===== config.mk =====
export PLATFORM = asap7
export DESIGN_NAME = mem_wb_stage
export DESIGN_NICKNAME = d
export VERILOG_FILES = /design/src/rtl/mem_wb_stage.sv
export SDC_FILE = /design/constraint.sdc
export NUM_CORES = 2
export LEC_CHECK = 0
export BUFFER_PORTS_ARGS = -buffer_cell BUFx2_ASAP7_75t_R
export CAP_MARGIN = 5
export CORE_ASPECT_RATIO = 0.75
export CORE_UTILIZATION = 50
export CORNER = BC
export DETAILED_ROUTE_END_ITERATION = 7
export GPL_ROUTABILITY_DRIVEN = 0
export MAX_ROUTING_LAYER = M5
export PLACE_DENSITY = 0.72
export RECOVER_POWER = 25
export SETUP_SLACK_MARGIN = 15.0
export SYNTH_ARGS = -nofsm -noshare
export SYNTH_HDL_FRONTEND = slang
export SYNTH_SLANG_ARGS = --single-unit

===== constraint.sdc =====
# times in ps, capacitances in fF
create_clock -name clk -period 797 [get_ports clk]
set_input_delay 159.4 -clock clk [delete_from_list [all_inputs] [get_ports clk]]
set_output_delay 159.4 -clock clk [all_outputs]
set_load 2 [all_outputs]

===== src/rtl/mem_wb_stage.sv =====
// -----------------------------------------------------------------------------
// mem_wb_stage
//
// Memory-access / writeback end of the pipeline. Takes the EXE-stage result,
// performs loads and stores against an internal word memory and registers the
// MEM/WB result that drives the register-file write port.
//
// A load takes two cycles. In the issue cycle mem_stall holds the upstream
// pipeline, the read address is registered and a bubble is written back. In
// the following cycle (LOAD) the read data is captured. Stores complete in the
// same edge as the MEM/WB capture and never write back.
//
// Optional feature macro: MEM_MISALIGN_TRAP_EN
//   defined   : loads/stores with ALU_Res_IN[1:0] != 0 are suppressed (store
//               dropped, load becomes a non-stalling bubble) and the sticky
//               misalign_err flag is set until rst.
//   undefined : the low two address bits are ignored; misalign_err is 0.
//
// Ports
//   clk, rst       clock, asynchronous active-high reset
//   WB_EN_IN       instruction writes a register
//   MEM_R_EN_IN    load
//   MEM_W_EN_IN    store (wins when both enables are set)
//   ALU_Res_IN     ALU result / byte address
//   Val_Rm_IN      store data
//   Dest_IN        destination register
//   writeBackEn    registered register-file write enable
//   Dest_wb        registered destination register
//   Result_WB      registered writeback data
//   mem_stall      combinational upstream hold (Mealy: state + MEM_R_EN_IN)
//   misalign_err   sticky misaligned-access flag
//   o_dbg_state    current FSM state (0 = IDLE, 1 = LOAD)
// -----------------------------------------------------------------------------
module mem_wb_stage #(
    parameter int MEM_WORDS = 64,
    parameter int ADDR_BASE = 1024
) (
    input  logic        clk,
    input  logic        rst,
    input  logic        WB_EN_IN,
    input  logic        MEM_R_EN_IN,
    input  logic        MEM_W_EN_IN,
    input  logic [31:0] ALU_Res_IN,
    input  logic [31:0] Val_Rm_IN,
    input  logic [3:0]  Dest_IN,
    output logic        writeBackEn,
    output logic [3:0]  Dest_wb,
    output logic [31:0] Result_WB,
    output logic        mem_stall,
    output logic        misalign_err,
    output logic        o_dbg_state
);

    localparam int AW = $clog2(MEM_WORDS);

    localparam logic ST_IDLE = 1'b0;
    localparam logic ST_LOAD = 1'b1;

    logic          r_state;
    logic [AW-1:0] r_raddr;
    logic          r_wb_en;
    logic [3:0]    r_dest;
    logic [31:0]   r_result;
    logic [31:0]   r_mem [MEM_WORDS];

    logic [31:0]   w_offset;
    logic [AW-1:0] w_idx;
    logic          w_misalign;
    logic          w_load_req;
    logic          w_load_issue;
    logic          w_store_do;

    // Word index wraps modulo MEM_WORDS by truncation of the shifted offset.
    assign w_offset = ALU_Res_IN - 32'(ADDR_BASE);
    assign w_idx    = AW'(w_offset >> 2);

`ifdef MEM_MISALIGN_TRAP_EN
    assign w_misalign = (MEM_R_EN_IN | MEM_W_EN_IN) & (ALU_Res_IN[1:0] != 2'b00);
`else
    assign w_misalign = 1'b0;
`endif

    // A simultaneous store enable turns a load into a plain store.
    assign w_load_req   = MEM_R_EN_IN & ~MEM_W_EN_IN;
    assign w_load_issue = (r_state == ST_IDLE) & w_load_req & ~w_misalign;
    assign w_store_do   = (r_state == ST_IDLE) & MEM_W_EN_IN & ~w_misalign;

    // In LOAD the upstream inputs still present the load, so no stall there;
    // that is what keeps the load from being re-issued.
    assign mem_stall = w_load_issue & ~rst;

    always_ff @(posedge clk or posedge rst) begin
        if (rst) begin
            r_state  <= ST_IDLE;
            r_raddr  <= '0;
            r_wb_en  <= 1'b0;
            r_dest   <= 4'd0;
            r_result <= 32'd0;
        end else if (r_state == ST_LOAD) begin
            r_wb_en  <= WB_EN_IN;
            r_dest   <= Dest_IN;
            r_result <= r_mem[r_raddr];
            r_state  <= ST_IDLE;
        end else begin
            // Loads (issued or trapped) and stores both write back a bubble.
            r_wb_en  <= WB_EN_IN & ~MEM_W_EN_IN & ~w_load_req;
            r_dest   <= Dest_IN;
            r_result <= ALU_Res_IN;
            if (w_load_issue) begin
                r_raddr <= w_idx;
                r_state <= ST_LOAD;
            end
        end
    end

    // Memory contents survive reset; only the write itself is blocked in rst.
    always_ff @(posedge clk) begin
        if (!rst && w_store_do) begin
            r_mem[w_idx] <= Val_Rm_IN;
        end
    end

`ifdef MEM_MISALIGN_TRAP_EN
    logic r_misalign_err;

    always_ff @(posedge clk or posedge rst) begin
        if (rst) begin
            r_misalign_err <= 1'b0;
        end else if ((r_state == ST_IDLE) && w_misalign) begin
            r_misalign_err <= 1'b1;
        end
    end

    assign misalign_err = r_misalign_err;
`else
    assign misalign_err = 1'b0;
`endif

    assign writeBackEn = r_wb_en;
    assign Dest_wb     = r_dest;
    assign Result_WB   = r_result;
    assign o_dbg_state = r_state;

endmodule


# Word-level counts from Yosys, hierarchy flattened
# Memories as Yosys holds them, arrays and structs flattened.
# Index checks and enable logic that the tools add are counted.
[op_classes]
n_addsub = 1
mux = 6
n_bitwise = 10
reduce_logical = 3
[op_table]
columns = ["operator", "count"]
rows = [
  ["$mux 32", 1],
  ["$sub 8x1->8 const B", 1],
  ["$and 1x1->1", 6],
  ["$mux 1", 5],
  ["$not 1->1", 4],
  ["$reduce_and 2->1", 1],
  ["$logic_and 1x1->1", 1],
  ["$logic_not 1->1", 1],
]
[word_totals]
reg_bits = 44
mem_bits_rw = 2048
input_bits = 73
output_inout_bits = 40
wordCells = 26
memories = 1
[mem_list]
columns = ["memory", "words", "width", "rd", "rd_clocked_by_memory_dff", "wr", "line", "rtl"]
rows = [
  ["r_mem", 64, 32, 1, 0, 1, "64", "logic [31:0] r_mem [MEM_WORDS];"],
]

# Depth between registers and ports, before layout
[logic_depth]
depth_word = 5
depth_mapped = 12
depth_no_buf = 7

# Worst setup path after synthesis
# OpenSTA, ideal clock, no wires.
[synth_path]
path_kind = "input to register"
from = "in rst"
to = "mem r_mem[57][10]"
setup_ps = 7.8
arrival_time_ps = 430.7
required_time_ps = 789.2
setup_slack_ps = 358.5
path_stages = 8
path_buffers = 2
path_cell_list = "INVx1 -> AND4x1 -> AND3x1 -> AND4x1 -> BUFx2 -> BUFx2 -> NOR2x1 -> AO21x1"
[synth_via]
elab_chain_len = 4
[synth_lines]
columns = ["item", "line", "rtl"]
rows = [
  ["start: declaration", "39", "input logic rst,"],
  ["$logic_not 1->1", "118", "if (!rst && w_store_do) begin"],
  ["$logic_and 1x1->1", "118", ""],
  ["$mux 1", "118", ""],
  ["$mux 1 (implied by the code)", "119", "r_mem[w_idx] <= Val_Rm_IN;"],
  ["end: declaration", "64", ""],
]
# Every way passes these cells.

# Final worst setup path
[layout_path]
from = "reg r_raddr[1]"
to = "reg r_result[24] (netlist: Result_WB[24])"
[layout_via]
elab_chain_len = 2
[layout_lines]
columns = ["item", "line", "rtl"]
rows = [
  ["start: declaration", "60", "logic [AW-1:0] r_raddr;"],
  ["start signal: assignment", "110", "r_raddr <= w_idx;"],
  ["$mem_v2 64x32", "n/a", ""],
  ["$mux 32", "99", "end else if (r_state == ST_LOAD) begin"],
  ["end signal: assignment", "102", "r_result <= r_mem[r_raddr];"],
  ["end signal: assignment", "108", "r_result <= ALU_Res_IN;"],
  ["end: declaration", "63", "logic [31:0] r_result;"],
]
# Every way passes these cells.
# A chain may end at the register's enable or synchronous reset.

==> flow_summary.ini <==
[run_status]
status = finished with violations
violations = capacitance limit, slew limit

[global_routing]
grt-ovfl-total = 0
grt_usage_pct = 17.5
grt_max_degree = 134
grt_pass1_vias = 82000
grt_pass1_wl_mm = 50.3

[synthesis]
ys_async_sr_fraction_pct = 2.10
postSynthAreaPerCell_sq_um = 0.124
yosys.area.top_type = DFFHQNx1
synth_top_area_share_pct = 42.6
ys_types = 30
syn_area_sq_um = 1400
synth_cells = 11300
ys_top_cells_by_area = DFFHQNx1, AO21x1, NOR2x1
ys.flop_type = DFFHQNx1
yosys_warnings = 1
synth-seq-cells = 2092
ys_seq_area_share_pct = 43.8

[run]
cap_violations = 5

[floorplanning]
placementRows = 169
dieArea_sq_um = 3020
io_pins = 113
fp.dieH_microns = 47.9
start_util_pct = 50.3
dieWidth_microns = 63.1
core_area_sq_um = 2790

[detailed_routing]
drc_errors = 0
drt-pass1-iter-count = 4
via_count = 96400
routed_via_density = 8.58
drtIter0Drc = 2478
drtAntennaViolNets = 0
totalWireLength_mm = 35.1
wire_per_inst_microns = 3.12

[clock_network]
clk_pin_slew_ps = 16
cts.path.max_buffers = 3
cts_sinks = 2092
htree_levels = 3
cts_tree = done
cts_root_buf = BUFx16f
clock_latency_ps = 98
cts_setup_buffers = 0
cts_made_buffers = 100
cts_resized = 0
hold_buffers = 0

[place]
port_buffers = 111
dp_hpwl_mm = 21.1

[timing]
hold_slack_ps = 46.9
fin_skew_ps = 16.1
period_needed_ps = 620
fmax_ghz = 1.61
slew-limit-headroom_pct = -41.4
finalHoldViolations = 0
drv_slew = 375
setup_violations = 0
post-route-period-util_pct = 77.8
worstMarginPinSlew_ps = 453
fin_setup_tns_ps = 0
rsz0062_at_grt = false

[setup_path]
crit_type = register to register
arrival_ps = 694
start_kind = register
worstPathMaxFanout = 66
crit_path_end_kind = register
cp_data_required_time_ps = 871
rr_worst_depth = 7

[pwr]
p_leak_uw = 0.883
power_density_nw_per_um2 = 7900
ir_drop_v = 0.00436

[final_layout]
drive_gt1_share_pct = 16.5
diodes = 0
area_growth_pct = 1.39
nNetsFinal = 10700
utilization_pct = 51.0
fillers = 13300

[min_path]
hold_path.class = register to register
whs_path_depth = 2
## path summary, 6_finish.rpt
check	slack [ps]	startpoint	to
setup / recovery	177	r_raddr[1]$_DFFE_PP0P_	Result_WB[24]$_DFF_PP0_
hold / removal	47	r_mem[6][18]$_DFFE_PP_	r_mem[6][18]$_DFFE_PP_
setup reg to reg	177	r_raddr[1]$_DFFE_PP0P_	Result_WB[24]$_DFF_PP0_
hold reg to reg	47	r_mem[6][18]$_DFFE_PP_	r_mem[6][18]$_DFFE_PP_
max in group asynchronous	591	rst	Result_WB[28]$_DFF_PP0_
min in group asynchronous	87	rst	Result_WB[4]$_DFF_PP0_
## power breakdown
| group | leakage [uW] | internal [uW] | total (uW) | switching [uW] |
|---|---|---|---|---|
| logic | 0.548 | 1350 | 2540 | 1200 |
| registers | 0.276 | 4740 | 5140 | 402 |
| clock network | 0.0591 | 2100 | 3550 | 1460 |
## kinds of logic (layout without fill, tap and decap cells)
kind of cell    after synthesis  after routing  share of synthesized area, %
buf+inv                    2053           1425                          8.77
other cells                   2             45                       0.00624
compound gates             3447           3447                          24.0
simple gates               3720           3720                          23.4
flops                      2092           2092                          43.8
## flip-flops by register name, summed over array words and instances, names as in the netlist
signal,count
r_mem,2048
o_dbg_state,1
Dest_wb,4
r_raddr,6
Result_WB,32
writeBackEn,1
## layout by cell type (no fill, tap or decap), drive strengths merged
cell       synthesis  final
BUF             1086    423
OA211            996    996
OAI21             35     35
AO21            2242   2242
AND3             130    130
OR3              355    355
AND2              89     89
DFFHQN          2048   2048
TIELO              1      1
AO33               3      3
NAND2            928    928
AO221              8      8
AOI21             18     18
DFFASRHQN         44     44
OA21             117    117
OR4               32     32
OAI22              2      2
CKINVDC            0      2
AOI211            13     13
OA33               7      7
AND4               5      5
OA222              6      6
TIEHI              1     44
NOR2            2083   2083
OR5               26     26
INV              967   1000
OR2               72     72
## cells in the mapped netlist (32+ instances only)
| cell type | instances |
|---|---|
| AO21x1 | 2242 |
| NOR2x1 | 2051 |
| DFFHQNx1 | 2048 |
| BUFx2 | 1028 |
| OA211x2 | 996 |
| INVx1 | 967 |
| NAND2x1 | 928 |
| OR3x1 | 355 |
| AND3x1 | 130 |
| OA21x2 | 117 |
| AND2x2 | 89 |
| OR2x2 | 72 |
| DFFASRHQNx1 | 44 |
| BUFx3 | 43 |
| OAI21x1 | 35 |
| NOR2x2 | 32 |
| OR4x1 | 32 |
## worst max-delay path: stages, from the launching register on
cell and delay [ps]:
DFFASRHQNx1 113, INVx1 182, BUFx6f 74, NAND2x1 80, OA21x2 34, AO21x1 22, AO21x1 20, OA211x2 20
## layer usage
layer | vias to the layer above | track usage, % | routed length (microns)
M1 | 35700 | - | -
M2 | 53400 | 34.5 | 13600
M3 | 6946 | 26.0 | 15900
M4 | 337 | 3.80 | 5010
M5 | 0 | 1.39 | 518
M6 | 0 | - | 0
M7 | - | - | 0
## per-stage QoR
step	setup slack (ps)	power, uW	instances	cell area [sq um]
finish	177	11200	11200	1420
global route	179	11400	11200	1420
CTS	290	11200	11200	1420
detailed placement	297	7760	11000	1360
global placement	298	7740	11000	1360
floorplan	359	7460	11400	1400
## area by class of cell
cell class / instances / area (sq um) / share of cell area, %
tap: 509 / 14.8 / 1.04
multi-input combinational: 7167 / 665 / 46.8
clock inverter: 35 / 3.86 / 0.272
clock buffer: 154 / 55.1 / 3.87
sequential: 2092 / 614 / 43.2
tie: 45 / 1.97 / 0.138
inverter: 967 / 42.4 / 2.98
timing repair buffer: 269 / 24.8 / 1.75
Note: power is estimated with default switching activity, not from simulation.
